### config.mk
export PLATFORM = asap7
export DESIGN_NAME = alu_cmd_sequencer
export DESIGN_NICKNAME = d
export VERILOG_FILES = /design/src/rtl/alu_seq_pkg.sv /design/src/rtl/alu_cmd_sequencer.sv
export SDC_FILE = /design/constraint.sdc
export NUM_CORES = 1
export LEC_CHECK = 0
export BUFFER_PORTS_ARGS = -buffer_cell BUFx2_ASAP7_75t_R
export CAP_MARGIN = 0
export CORE_ASPECT_RATIO = 0.9
export CORE_MARGIN = 1.5
export CORE_UTILIZATION = 55
export CORNER = WC
export DETAILED_ROUTE_END_ITERATION = 8
export PLACE_DENSITY_LB_ADDON = 0.08
export SLEW_MARGIN = 5
export SYNTH_ARGS = -nofsm -noshare
export SYNTH_HDL_FRONTEND = slang
export SYNTH_SLANG_ARGS = --single-unit
export TNS_END_PERCENT = 50
### constraint.sdc
# times in ps, capacitances in fF
create_clock -name clk -period 713 [get_ports clk]
set_input_delay 178.25 -clock clk [delete_from_list [all_inputs] [get_ports clk]]
set_output_delay 178.25 -clock clk [all_outputs]
set_load 1 [all_outputs]
### src/rtl/alu_seq_pkg.sv
// rtl/alu_seq_pkg.sv - shared state encodings and widths for the ALU command sequencer
package alu_seq_pkg;

  localparam int OPCODE_W = 2;
  localparam int DATA_W   = 4;

  // 2'b11 is unused and decodes back to ST_IDLE.
  typedef enum logic [1:0] {
    ST_IDLE = 2'b00,
    ST_EXEC = 2'b01,
    ST_HOLD = 2'b10
  } seq_state_t;

endpackage

### src/rtl/alu_cmd_sequencer.sv
// rtl/alu_cmd_sequencer.sv - single-outstanding command sequencer for an external 4-bit ALU
//
// Ports:
//   clk, rst                  rising-edge clock, synchronous active-high reset
//   cmd_valid_in/ready_out    command handshake (ready only in IDLE)
//   opcode_in, a_in, b_in     command fields
//   chain_in                  use the last result in place of a_in
//   opcode_out, a_out, b_out  registered operands driven to the ALU
//   y_in                      combinational ALU result
//   res_valid_out/ready_in    result handshake (valid only in HOLD)
//   res_out                   registered result
//   op_count_out              results consumed, wraps modulo 2^CNT_W
module alu_cmd_sequencer
  import alu_seq_pkg::*;
#(
  parameter int CNT_W = 8
) (
  input  logic                clk,
  input  logic                rst,
  input  logic                cmd_valid_in,
  output logic                cmd_ready_out,
  input  logic [OPCODE_W-1:0] opcode_in,
  input  logic [DATA_W-1:0]   a_in,
  input  logic [DATA_W-1:0]   b_in,
  input  logic                chain_in,
  output logic [OPCODE_W-1:0] opcode_out,
  output logic [DATA_W-1:0]   a_out,
  output logic [DATA_W-1:0]   b_out,
  input  logic [DATA_W-1:0]   y_in,
  output logic                res_valid_out,
  input  logic                res_ready_in,
  output logic [DATA_W-1:0]   res_out,
  output logic [CNT_W-1:0]    op_count_out
);

  seq_state_t state_q;
  seq_state_t state_d;

  logic [OPCODE_W-1:0] opcode_q;
  logic [DATA_W-1:0]   a_q;
  logic [DATA_W-1:0]   b_q;
  logic [DATA_W-1:0]   res_q;
  logic [DATA_W-1:0]   last_q;
  logic [CNT_W-1:0]    count_q;

  logic cmd_accept;
  logic res_accept;

  assign cmd_accept = (state_q == ST_IDLE) && cmd_valid_in;
  assign res_accept = (state_q == ST_HOLD) && res_ready_in;

  // State register
  always_ff @(posedge clk) begin
    if (rst) begin
      state_q <= ST_IDLE;
    end else begin
      state_q <= state_d;
    end
  end

  // Next-state logic; EXEC always lasts one cycle so the ALU can settle
  always_comb begin
    state_d = ST_IDLE;
    case (state_q)
      ST_IDLE: state_d = cmd_valid_in ? ST_EXEC : ST_IDLE;
      ST_EXEC: state_d = ST_HOLD;
      ST_HOLD: state_d = res_ready_in ? ST_IDLE : ST_HOLD;
      default: state_d = ST_IDLE;
    endcase
  end

  // Handshake outputs depend on registered state only
  always_comb begin
    cmd_ready_out = 1'b0;
    res_valid_out = 1'b0;
    case (state_q)
      ST_IDLE: cmd_ready_out = 1'b1;
      ST_HOLD: res_valid_out = 1'b1;
      default: begin
        cmd_ready_out = 1'b0;
        res_valid_out = 1'b0;
      end
    endcase
  end

  // Operand, result and counter registers. Operands only change on
  // acceptance, so commands offered outside IDLE leave them untouched.
  always_ff @(posedge clk) begin
    if (rst) begin
      opcode_q <= '0;
      a_q      <= '0;
      b_q      <= '0;
      res_q    <= '0;
      last_q   <= '0;
      count_q  <= '0;
    end else begin
      if (cmd_accept) begin
        opcode_q <= opcode_in;
        a_q      <= chain_in ? last_q : a_in;
        b_q      <= b_in;
      end
      if (state_q == ST_EXEC) begin
        res_q  <= y_in;
        last_q <= y_in;
      end
      if (res_accept) begin
        count_q <= count_q + CNT_W'(1);
      end
    end
  end

  assign opcode_out   = opcode_q;
  assign a_out        = a_q;
  assign b_out        = b_q;
  assign res_out      = res_q;
  assign op_count_out = count_q;

endmodule

==> load_flow_metrics.sql, run 1 <==
INSERT INTO impl_metrics (metric_group, metric, value, unit) VALUES
('run_status', 'run_status', 'finished clean', ''),
('hold_path', 'hold_path_startpoint', 'a_out[1]$_SDFFE_PP0P_', ''),
('final_layout', 'layout_common_cells', 'BUFx2_ASAP7_75t_R (45), INVx1_ASAP7_75t_R (25), DFFHQNx1_ASAP7_75t_R (24), OA211x2_ASAP7_75t_R (14), OR2x2_ASAP7_75t_R (7)', ''),
('global_routing', 'global_route.usage.m4', '2.655', '%'),
('sta', 'min_period', '499.1', 'ps'),
('floorplan', 'die_area', '72.37', 'sq um'),
('worst_setup_path', 'cp.arrival', '321', 'ps'),
('worst_setup_path', 'worst-r2r-cell-count', '3', ''),
('floorplan', 'fp-row-count', '18', ''),
('synthesis', 'yosys.area_share.adder', '0', '%'),
('clock_network', 'holdBufCountCts', '0', ''),
('worst_setup_path', 'crit_path_top_delay_cell', 'DFFHQNx1_ASAP7_75t_R', ''),
('sta', 'slew_at_the_pin_with_the_worst_max_slew_slack', '176.8', 'ps'),
('synthesis', 'syn_area_per_cell', '0.1272', 'sq um'),
('clock_network', 'tritoncts', 'done', ''),
('clock_network', 'cts-htree-levels', '1', ''),
('floorplan', 'core_region_area', '28.08', 'sq um'),
('sta', 'finalHoldViolations', '0', ''),
('synthesis', 'synth.ff_latch_count', '24', ''),
('drt', 'routed-via-count', '1190', ''),
('synthesis', 'synth_cells', '131', ''),
('synthesis', 'synth-xor-area-share', '0.9624', '%'),
('sta', 'grt_setup_unrepaired', 'false', ''),
('worst_setup_path', 'worstPathRequired', '535', 'ps'),
('global_routing', 'grt_busiest_layer', 'M2', ''),
('floorplan', 'chip_height', '8.222', 'microns'),
('drt', 'detail_route.first_pass.iterations', '2', ''),
('worst_setup_path', 'reg2reg_to', 'b_out[3]$_SDFFE_PP0P_', ''),
('run', 'cap_viol_max_count', '0', ''),
('worst_setup_path', 'ff2ff_setup_slack', '365', 'ps'),
('final_layout', 'fin_area', '19.87', 'sq um'),
('floorplan', 'chipWidth', '8.802', 'microns'),
('drt', 'drt_wl_total', '309', 'microns'),
('sta', 'slew_viol_final', '0', ''),
('worst_setup_path', 'critical_path_class', 'reg -> out', ''),
('global_routing', 'grt_use_total', '5.381', '%'),
('global_routing', 'grt_util_m2', '11.55', '%'),
('worst_setup_path', 'critical_path.max_fanout', '11', ''),
('drt', 'drtIter0Drc', '23', ''),
('final_layout', 'final_nets', '183', ''),
('global_routing', 'first_global_vias', '1136', ''),
('pwr', 'power_frac_clock', '20.9', '%'),
('synthesis', 'synth_sequential_area_ratio', '41.99', '%'),
('place', 'dp_hpwl', '254.2', 'microns'),
('pwr', 'ir_drop', '1635', 'uV'),
('pwr', 'post-layout-total-power', '0.00005844', 'W'),
('synthesis', 'postSynthNetCount', '150', ''),
('synthesis', 'netlist_area', '16.67', 'sq um'),
('synthesis', 'post_synth_main_area_contributors', 'DFFHQNx1_ASAP7_75t_R (42%), OA211x2_ASAP7_75t_R (9.8%), INVx1_ASAP7_75t_R (6.6%), BUFx2_ASAP7_75t_R (4.8%), AOI211x1_ASAP7_75t_R (4.2%)', ''),
('pwr', 'seqPwrFrac', '59.4', '%'),
('worst_setup_path', 'worst_path_dominant_cell_family', 'flip-flops', ''),
('pwr', 'leakage', '249.1', 'nW'),
('synthesis', 'synth_comb_area_leader', 'compound AO/OA/AOI/OAI gates', ''),
('drt', 'drt_drc_violations_left', '0', ''),
('hold_path', 'hold_path_depth', '1', ''),
('floorplan', 'floorplan.initialDensity', '59.35', '%'),
('pwr', 'power.combinational.fraction', '19.8', '%'),
('final_layout', 'mostFrequentLayoutCell', 'BUFx2_ASAP7_75t_R', ''),
('sta', 'setup_total_negative_slack', '0', 'ps'),
('clock_network', 'clkTransAtPathRegs', '59', 'ps'),
('clock_network', 'number_of_sinks_handled_by_clock_tree_synthesis', '24', ''),
('sta', 'achievable-frequency', '2004', 'MHz'),
('global_routing', 'overflow', '0', ''),
('synthesis', 'synth.distinct_cells', '27', ''),
('pwr', 'intPower', '0.00004339', 'W'),
('hold_path', 'hold_end', 'a_out[1]$_SDFFE_PP0P_', ''),
('synthesis', 'yosys.area_share.simple', '18.37', '%'),
('clock_network', 'cts-buffers-inserted', '3', ''),
('place', 'place.gp.congestion', '0.4793', ''),
('drt', 'final_antenna_net_count', '0', ''),
('global_routing', 'grt_max_degree', '19', '');
-- metrics by stage --
step | setup WS (ps) | utilization (%) | hold WS (ps) | std cells
after floorplan | 324.6 | - | 80.07 | 131
after global placement | 292.2 | 69.99 | 83.28 | 195
after detailed placement | 288.7 | 69.99 | 85.50 | 195
after CTS | 214.5 | 70.77 | 85.17 | 198
after global routing | 195.6 | 70.77 | 89.43 | 198
final | 213.9 | 70.77 | 84.37 | 198
-- cell families after synthesis --
family,Yosys count
buffers and inverters,42
AO/OA/AOI/OAI,33
XOR/XNOR,1
AND/OR/NAND/NOR,31
flip-flops,24
-- flip-flops by register name (all words and copies together) (netlist names) --
signal and count:
state_q 2, last_q 4, op_count_out 8, b_out 4
opcode_out 2, a_out 4
-- cell type report --
cell class / count / area, sq um
timing repair buffer: 42 / 3.062
sequential: 24 / 6.998
clock buffer: 3 / 0.2187
multi-input combinational: 65 / 7.275
tap: 36 / 1.050
fill: 160 / 8.209
inverter: 28 / 1.268
-- Yosys cell counts (2+ instances only) --
library cell          instances
AOI21x1_ASAP7_75t_R           2
OR3x1_ASAP7_75t_R             2
OR2x2_ASAP7_75t_R             7
AOI211x1_ASAP7_75t_R          4
DFFHQNx1_ASAP7_75t_R         24
BUFx2_ASAP7_75t_R            11
NAND2x1_ASAP7_75t_R           6
AND2x2_ASAP7_75t_R            2
AO21x1_ASAP7_75t_R            6
INVx1_ASAP7_75t_R            25
OA31x2_ASAP7_75t_R            2
AND2x4_ASAP7_75t_R            2
AND3x1_ASAP7_75t_R            4
BUFx3_ASAP7_75t_R             2
OA21x2_ASAP7_75t_R            4
INVx2_ASAP7_75t_R             3
AND4x2_ASAP7_75t_R            2
OA211x2_ASAP7_75t_R          14
-- power by group through the flow --
stage / sequential, W / combinational, W / clock, W
2_1_floorplan: 0.0000357 / 0.00000920 / 0
3_3_place_gp: 0.0000360 / 0.0000115 / 0
3_5_place_dp: 0.0000360 / 0.0000116 / 0
4_1_cts: 0.0000347 / 0.0000117 / 0.0000123
5_1_grt: 0.0000348 / 0.0000122 / 0.0000133
6_report: 0.0000347 / 0.0000115 / 0.0000122
-- worst max-delay path by stage --
stage          slack, ps  cells after the start                  start                            to
6_report             214                      3  state_q[1]$_SDFF_PP0_                 res_valid_out
5_1_grt              196                      3  state_q[1]$_SDFF_PP0_                 res_valid_out
4_1_cts              214                      3  state_q[1]$_SDFF_PP0_                 res_valid_out
3_5_place_dp         289                      5           res_ready_in  op_count_out[2]$_SDFFE_PP0P_
3_3_place_gp         292                      5           res_ready_in  op_count_out[2]$_SDFFE_PP0P_
2_1_floorplan        325                      5                    rst         b_out[2]$_SDFFE_PP0P_
-- per-layer routing --
metal / wire length (microns) / share of wire, %
M7: 0 / 0
M6: 0 / 0
M5: 17 / 5.5
M4: 29 / 9.4
M3: 136 / 44
M2: 125 / 40
No activity file was read; power rests on OpenSTA's default activity.
==> run 2, diff against run 1 <==
- CORE_UTILIZATION: 55 -> 46
- clock period: 713 -> 410 ps (I/O delays scaled with it)
==> load_flow_metrics.sql, run 2 (synthesized netlist as in run 1, its figures left out) <==
INSERT INTO impl_metrics (metric_group, metric, value, unit) VALUES
('global_routing', 'first_global_vias', '1155', ''),
('worst_setup_path', 'critical_path.max_stage_delay', '112', 'ps'),
('worst_setup_path', 'end_kind', 'primary output', ''),
('worst_setup_path', 'critical_path.max_fanout', '3', ''),
('drt', 'wl_per_cell', '1.569', 'microns'),
('clock_network', 'cts-buffers-inserted', '3', ''),
('sta', 'post-route-period-util', '91.47', '%'),
('final_layout', 'post_layout_util', '59.06', '%'),
('worst_setup_path', 'cp.arrival', '273', 'ps'),
('clock_network', 'insertion_delay', '74', 'ps'),
('sta', 'achievable-frequency', '2666', 'MHz'),
('worst_setup_path', 'worstPathRequired', '308', 'ps'),
('hold_path', 'min-delay-path-class', 'in -> reg', ''),
('pwr', 'power.combinational.fraction', '19.7', '%'),
('run', 'cap_viol_max_count', '0', ''),
('clock_network', 'clkTransAtPathRegs', '66', 'ps'),
('run_status', 'run_status', 'finished clean', ''),
('sta', 'min_period', '375.0', 'ps'),
('worst_setup_path', 'cp.buffers_inverters', '2', ''),
('pwr', 'power_switching_share', '26.14', '%'),
('final_layout', 'flow.area_growth_from_synthesis', '20.91', '%'),
('place', 'buffer_ports.inserted', '42', ''),
('worst_setup_path', 'critical_path_cell_count', '3', ''),
('place', 'placement.cell_area', '19.77', 'sq um'),
('floorplan', 'num_io_pins', '43', ''),
('final_layout', 'final_nets', '184', ''),
('final_layout', 'diodes', '0', ''),
('worst_setup_path', 'kind_of_launch_point_of_the_worst_setup_path', 'flop', ''),
('pwr', 'power_frac_clock', '22.5', '%'),
('floorplan', 'chipWidth', '9.344', 'microns'),
('sta', 'slew_viol_final', '0', ''),
('final_layout', 'layout_common_cells', 'BUFx2_ASAP7_75t_R (46), INVx1_ASAP7_75t_R (25), DFFHQNx1_ASAP7_75t_R (23), OA211x2_ASAP7_75t_R (14), OR2x2_ASAP7_75t_R (7)', ''),
('drt', 'drt_drc_violations_left', '0', ''),
('sta', 'finalHoldViolations', '0', ''),
('clock_network', 'number_of_sinks_handled_by_clock_tree_synthesis', '24', ''),
('sta', 'holdWs', '51.90', 'ps'),
('place', 'dp_hpwl', '251.9', 'microns'),
('final_layout', 'fin_area', '20.15', 'sq um'),
('drt', 'routed-via-count', '1178', ''),
('pwr', 'post-layout-total-power', '0.0001039', 'W'),
('drt', 'wl_m2', '131', 'microns'),
('worst_setup_path', 'worst-r2r-cell-count', '4', ''),
('floorplan', 'chip_height', '8.710', 'microns'),
('global_routing', 'grt_first_pass_wirelength', '518', 'microns'),
('drt', 'dr_wl_m3', '136', 'microns'),
('drt', 'drtIter0Drc', '26', ''),
('pwr', 'seqPwrFrac', '57.8', '%'),
('clock_network', 'cts-htree-levels', '1', ''),
('floorplan', 'fp-row-count', '20', ''),
('sta', 'slew_at_the_pin_with_the_worst_max_slew_slack', '179.5', 'ps'),
('floorplan', 'core_region_area', '34.12', 'sq um'),
('place', 'place.gp.congestion', '0.4926', ''),
('worst_setup_path', 'worst_path_dominant_cell_family', 'flip-flops', ''),
('worst_setup_path', 'crit_path_top_delay_cell', 'DFFHQNx2_ASAP7_75t_R', ''),
('drt', 'post_drt_via_cell_ratio', '5.775', ''),
('pwr', 'powerDensity', '5156', 'mW/mm^2'),
('clock_network', 'buffers_from_clock_root_to_sink_at_most', '2', ''),
('clock_network', 'clock_root_buffer', 'BUFx2_ASAP7_75t_R', ''),
('drt', 'final_antenna_net_count', '0', ''),
('drt', 'm4WireLength', '28', 'microns'),
('drt', 'detail_route.first_pass.iterations', '3', ''),
('sta', 'grt_setup_unrepaired', 'false', ''),
('sta', 'timing.slew.headroom', '43.89', '%'),
('global_routing', 'overflow', '0', ''),
('worst_setup_path', 'path_cells', 'INVx1, AND2x2, BUFx2', ''),
('global_routing', 'grt_use_total', '4.973', '%'),
('global_routing', 'grt_max_degree', '19', ''),
('sta', 'clock-skew-final', '8.416', 'ps'),
('floorplan', 'floorplan.initialDensity', '48.85', '%'),
('clock_network', 'tritoncts', 'done', ''),
('pwr', 'intPower', '0.00007648', 'W'),
('final_layout', 'largest_register_ff_count', '8', ''),
('pwr', 'leakage', '251.9', 'nW'),
('sta', 'setup_total_negative_slack', '0', 'ps'),
('worst_setup_path', 'critical_path_class', 'reg -> out', ''),
('final_layout', 'mostFrequentLayoutCell', 'BUFx2_ASAP7_75t_R', ''),
('drt', 'drt_wl_total', '320', 'microns'),
('pwr', 'ir_drop', '1547', 'uV'),
('final_layout', 'drive_gt1_share', '53.66', '%'),
('floorplan', 'die_area', '81.39', 'sq um'),
('hold_path', 'hold_path_depth', '2', ''),
('pwr', 'power_switching', '0.00002716', 'W'),
('sta', 'setup_violations', '0', '');
-- run 2: cell count changes in the layout (fill, tap and decap cells not counted), sizes merged --
cell and delta:
BUF +1, INV +1
-- run 2: timing repair --
action | CTS | global route
resized for setup | 1 | 0
hold buffers | 0 | 0
endpoints found under the hold margin | 0 | 0
endpoints found under the setup margin | 1 | 0
setup buffers | 1 | 0
-- run 2: final cells by class --
type | count | area, sq um
fillers | 197 | 13.97
multi-input cells | 65 | 7.275
flip-flops and latches | 24 | 7.013
repair buffers | 43 | 3.135
inverters | 28 | 1.268
well taps | 40 | 1.166
clock buffers | 3 | 0.2187
clock inverters | 1 | 0.07290
-- run 2: worst paths after layout --
| kind | endpoint | from | slack [ps] |
|---|---|---|---|
| worst min-delay path | a_out[0]$_SDFFE_PP0P_ | rst | 52 |
| worst min register to register | op_count_out[4]$_SDFFE_PP0P_ | op_count_out[4]$_SDFFE_PP0P_ | 84 |
| worst max register to register | op_count_out[4]$_SDFFE_PP0P_ | state_q[1]$_SDFF_PP0_ | 63 |
| worst max-delay path | res_valid_out | state_q[1]$_SDFF_PP0_ | 35 |
-- run 2: power by group through the flow --
stage	Clock (W)	Combinational (W)	Sequential [W]
3_3_place_gp	0	0.0000200	0.0000626
4_1_cts	0.0000238	0.0000207	0.0000601
3_5_place_dp	0	0.0000202	0.0000625
5_1_grt	0.0000252	0.0000217	0.0000603
2_1_floorplan	0	0.0000159	0.0000620
6_report	0.0000234	0.0000204	0.0000601
-- run 2: worst register-to-register path, stage by stage, from the launching register on --
cell,delay [ps]
DFFHQNx2_ASAP7_75t_R,112
BUFx2_ASAP7_75t_R,54
OR5x1_ASAP7_75t_R,84
OR3x1_ASAP7_75t_R,59
AOI21x1_ASAP7_75t_R,20
-- run 2: routing by layer --
layer | track usage [%] | vias up | part of all wire [%]
M6 | 0 | 0 | 0
M1 | - | 490 | -
M7 | 0 | - | 0
M4 | 2.751 | 28 | 8.8
M2 | 10.51 | 601 | 41
M5 | 2.633 | 0 | 7.2
M3 | 8.730 | 59 | 43
-- run 2: through the flow --
stage,cells,setup slack (ps)
global route,204,23.83
CTS,204,32.50
finish,204,34.96
global placement,199,64.74
floorplan,131,92.02
detailed placement,199,63.16
==> run 3, diff against run 2 <==
- CELL_PAD_IN_SITES_DETAIL_PLACEMENT: unset -> 1
- CELL_PAD_IN_SITES_GLOBAL_PLACEMENT: unset -> 2
- CORE_ASPECT_RATIO: 0.9 -> 1.25
- CORE_UTILIZATION: 46 -> 28
- clock period: 410 -> 330 ps (I/O delays scaled with it)
==> load_flow_metrics.sql, run 3 (synthesized netlist as in run 1, its figures left out) <==
INSERT INTO impl_metrics (metric_group, metric, value, unit) VALUES
('worst_setup_path', 'critical_path.max_stage_delay', '103', 'ps'),
('run', 'cap_viol_max_count', '0', ''),
('place', 'pre_cts_ws', '2.564', 'ps'),
('clock_network', 'holdBufCountCts', '0', ''),
('global_routing', 'grt_first_pass_wirelength', '620', 'microns'),
('sta', 'setup_slack', '-24.21', 'ps'),
('floorplan', 'die_area', '115.1', 'sq um'),
('pwr', 'post-layout-total-power', '0.0001354', 'W'),
('floorplan', 'core_region_area', '57.40', 'sq um'),
('drt', 'drt_wl_total', '386', 'microns'),
('drt', 'wl_per_cell', '1.588', 'microns'),
('final_layout', 'largest_register_ff_count', '8', ''),
('worst_setup_path', 'critical_path_class', 'reg -> out', ''),
('sta', 'slew_viol_final', '0', ''),
('place', 'buffer_ports.inserted', '42', ''),
('sta', 'slew_at_the_pin_with_the_worst_max_slew_slack', '95.64', 'ps'),
('pwr', 'leakage', '297.1', 'nW'),
('final_layout', 'fillCellCount', '379', ''),
('worst_setup_path', 'end_kind', 'primary output', ''),
('floorplan', 'chipWidth', '9.900', 'microns'),
('drt', 'detail_route.first_pass.iterations', '2', ''),
('global_routing', 'overflow', '0', ''),
('clock_network', 'clock_root_buffer', 'BUFx2_ASAP7_75t_R', ''),
('final_layout', 'diodes', '0', ''),
('clock_network', 'tritoncts', 'done', ''),
('final_layout', 'layout_common_cells', 'BUFx2_ASAP7_75t_R (47), DFFHQNx1_ASAP7_75t_R (24), INVx1_ASAP7_75t_R (20), OA211x2_ASAP7_75t_R (14), BUFx3_ASAP7_75t_R (14)', ''),
('sta', 'finalHoldViolations', '0', ''),
('worst_setup_path', 'critical_path.max_fanout', '3', ''),
('sta', 'setup_violations', '6', ''),
('drt', 'routed-via-count', '1241', ''),
('global_routing', 'first_global_vias', '1271', ''),
('drt', 'final_antenna_net_count', '0', ''),
('sta', 'clock-skew-final', '8.781', 'ps'),
('worst_setup_path', 'kind_of_launch_point_of_the_worst_setup_path', 'flop', ''),
('clock_network', 'cts-buffers-inserted', '3', ''),
('clock_network', 'insertion_delay', '75', 'ps'),
('worst_setup_path', 'path_cells', 'BUFx3, AND2x4, BUFx6f', ''),
('clock_network', 'buffers_from_clock_root_to_sink_at_most', '2', ''),
('run_status', 'run_status', 'finished, violations left', ''),
('run_status', 'violations_in_the_final_reports', 'negative setup slack', ''),
('clock_network', 'clkTransAtPathRegs', '68', 'ps'),
('pwr', 'ir_drop', '1297', 'uV'),
('sta', 'timing.slew.headroom', '70.11', '%'),
('drt', 'post_drt_via_cell_ratio', '5.107', ''),
('final_layout', 'multi_input_area', '7.290', 'sq um'),
('floorplan', 'chip_height', '11.63', 'microns'),
('clock_network', 'number_of_sinks_handled_by_clock_tree_synthesis', '24', ''),
('sta', 'setup_total_negative_slack', '-60.11', 'ps'),
('worst_setup_path', 'worstPathRequired', '248', 'ps'),
('global_routing', 'grt_use_total', '4.099', '%'),
('floorplan', 'num_io_pins', '43', ''),
('hold_path', 'min-delay-path-class', 'in -> reg', ''),
('sta', 'min_period', '354.2', 'ps'),
('place', 'dp_hpwl', '313.1', 'microns'),
('drt', 'drtIter0Drc', '17', ''),
('pwr', 'powerDensity', '6017', 'mW/mm^2'),
('worst_setup_path', 'worst_path_dominant_cell_family', 'flip-flops', ''),
('final_layout', 'flow.area_growth_from_synthesis', '35.08', '%'),
('floorplan', 'floorplan.initialDensity', '29.03', '%'),
('sta', 'grt_setup_unrepaired', 'true', ''),
('final_layout', 'regArea', '6.998', 'sq um'),
('worst_setup_path', 'cp.arrival', '272', 'ps'),
('place', 'place.gp.congestion', '0.4969', ''),
('worst_setup_path', 'cp.buffers_inverters', '2', ''),
('drt', 'drt_drc_violations_left', '0', ''),
('worst_setup_path', 'crit_path_top_delay_cell', 'DFFHQNx1_ASAP7_75t_R', ''),
('clock_network', 'cts-htree-levels', '1', ''),
('floorplan', 'fp-row-count', '31', ''),
('final_layout', 'drive_gt1_share', '60.77', '%'),
('final_layout', 'final_nets', '201', ''),
('worst_setup_path', 'ff2ff_setup_slack', '-7', 'ps'),
('final_layout', 'mostFrequentLayoutCell', 'BUFx2_ASAP7_75t_R', ''),
('sta', 'achievable-frequency', '2823', 'MHz'),
('sta', 'post-route-period-util', '107.3', '%'),
('global_routing', 'grt_max_degree', '14', '');
## run 3: layout make-up
cell class                 count  share of cell area (%)
multi-input combinational     65                   32.38
sequential                    24                   31.09
timing repair buffer          60                   20.98
tap                           62                   8.031
inverter                      28                   6.023
clock buffer                   4                   1.490
## run 3: repair_timing
item	CTS	global route
gates resized for setup	14	7
setup endpoints to repair	7	14
cloned	0	0
setup buffers	5	3
pin swaps	3	0
## run 3: final timing paths
path                    startpoint                            to  depth (start not counted)
max          state_q[1]$_SDFF_PP0_                 cmd_ready_out                          3
min                   opcode_in[1]    opcode_out[1]$_SDFFE_PP0P_                          2
max reg2reg  state_q[0]$_SDFF_PP0_  op_count_out[4]$_SDFFE_PP0P_                          5
min reg2reg  a_out[3]$_SDFFE_PP0P_         a_out[3]$_SDFFE_PP0P_                          1
## run 3: metrics by stage
stage               util (%)  hold WS, ps  cells  cell area [sq um]
floorplan                  -        80.07    131              16.66
global placement       36.96        85.38    231              21.21
detailed placement     36.96        85.49    231              21.21
CTS                    38.63        45.38    240              22.18
global route           39.22        38.97    243              22.51
finish                 39.22        44.84    243              22.51
## run 3: worst reg2reg max path: stages (launching register included)
cell and delay, ps:
DFFHQNx1_ASAP7_75t_R 110, BUFx3_ASAP7_75t_R 42, INVx3_ASAP7_75t_R 12, OR5x1_ASAP7_75t_R 80, OR3x1_ASAP7_75t_R 60, AOI21x1_ASAP7_75t_R 21
## run 3: per-layer routing
metal / track usage (%) / wire [microns]
M3: 7.912 / 180
M5: 1.831 / 25
M2: 8.806 / 156
M7: 0 / 0
M4: 1.469 / 24
M6: 0 / 0
## run 3: report_power, final
part / internal, W / switching [W] / total, W
clock: 0.0000117 / 0.0000210 / 0.0000327
combinational: 0.0000161 / 0.0000120 / 0.0000283
sequential: 0.0000725 / 0.00000188 / 0.0000745
total: 0.000100 / 0.0000349 / 0.000135
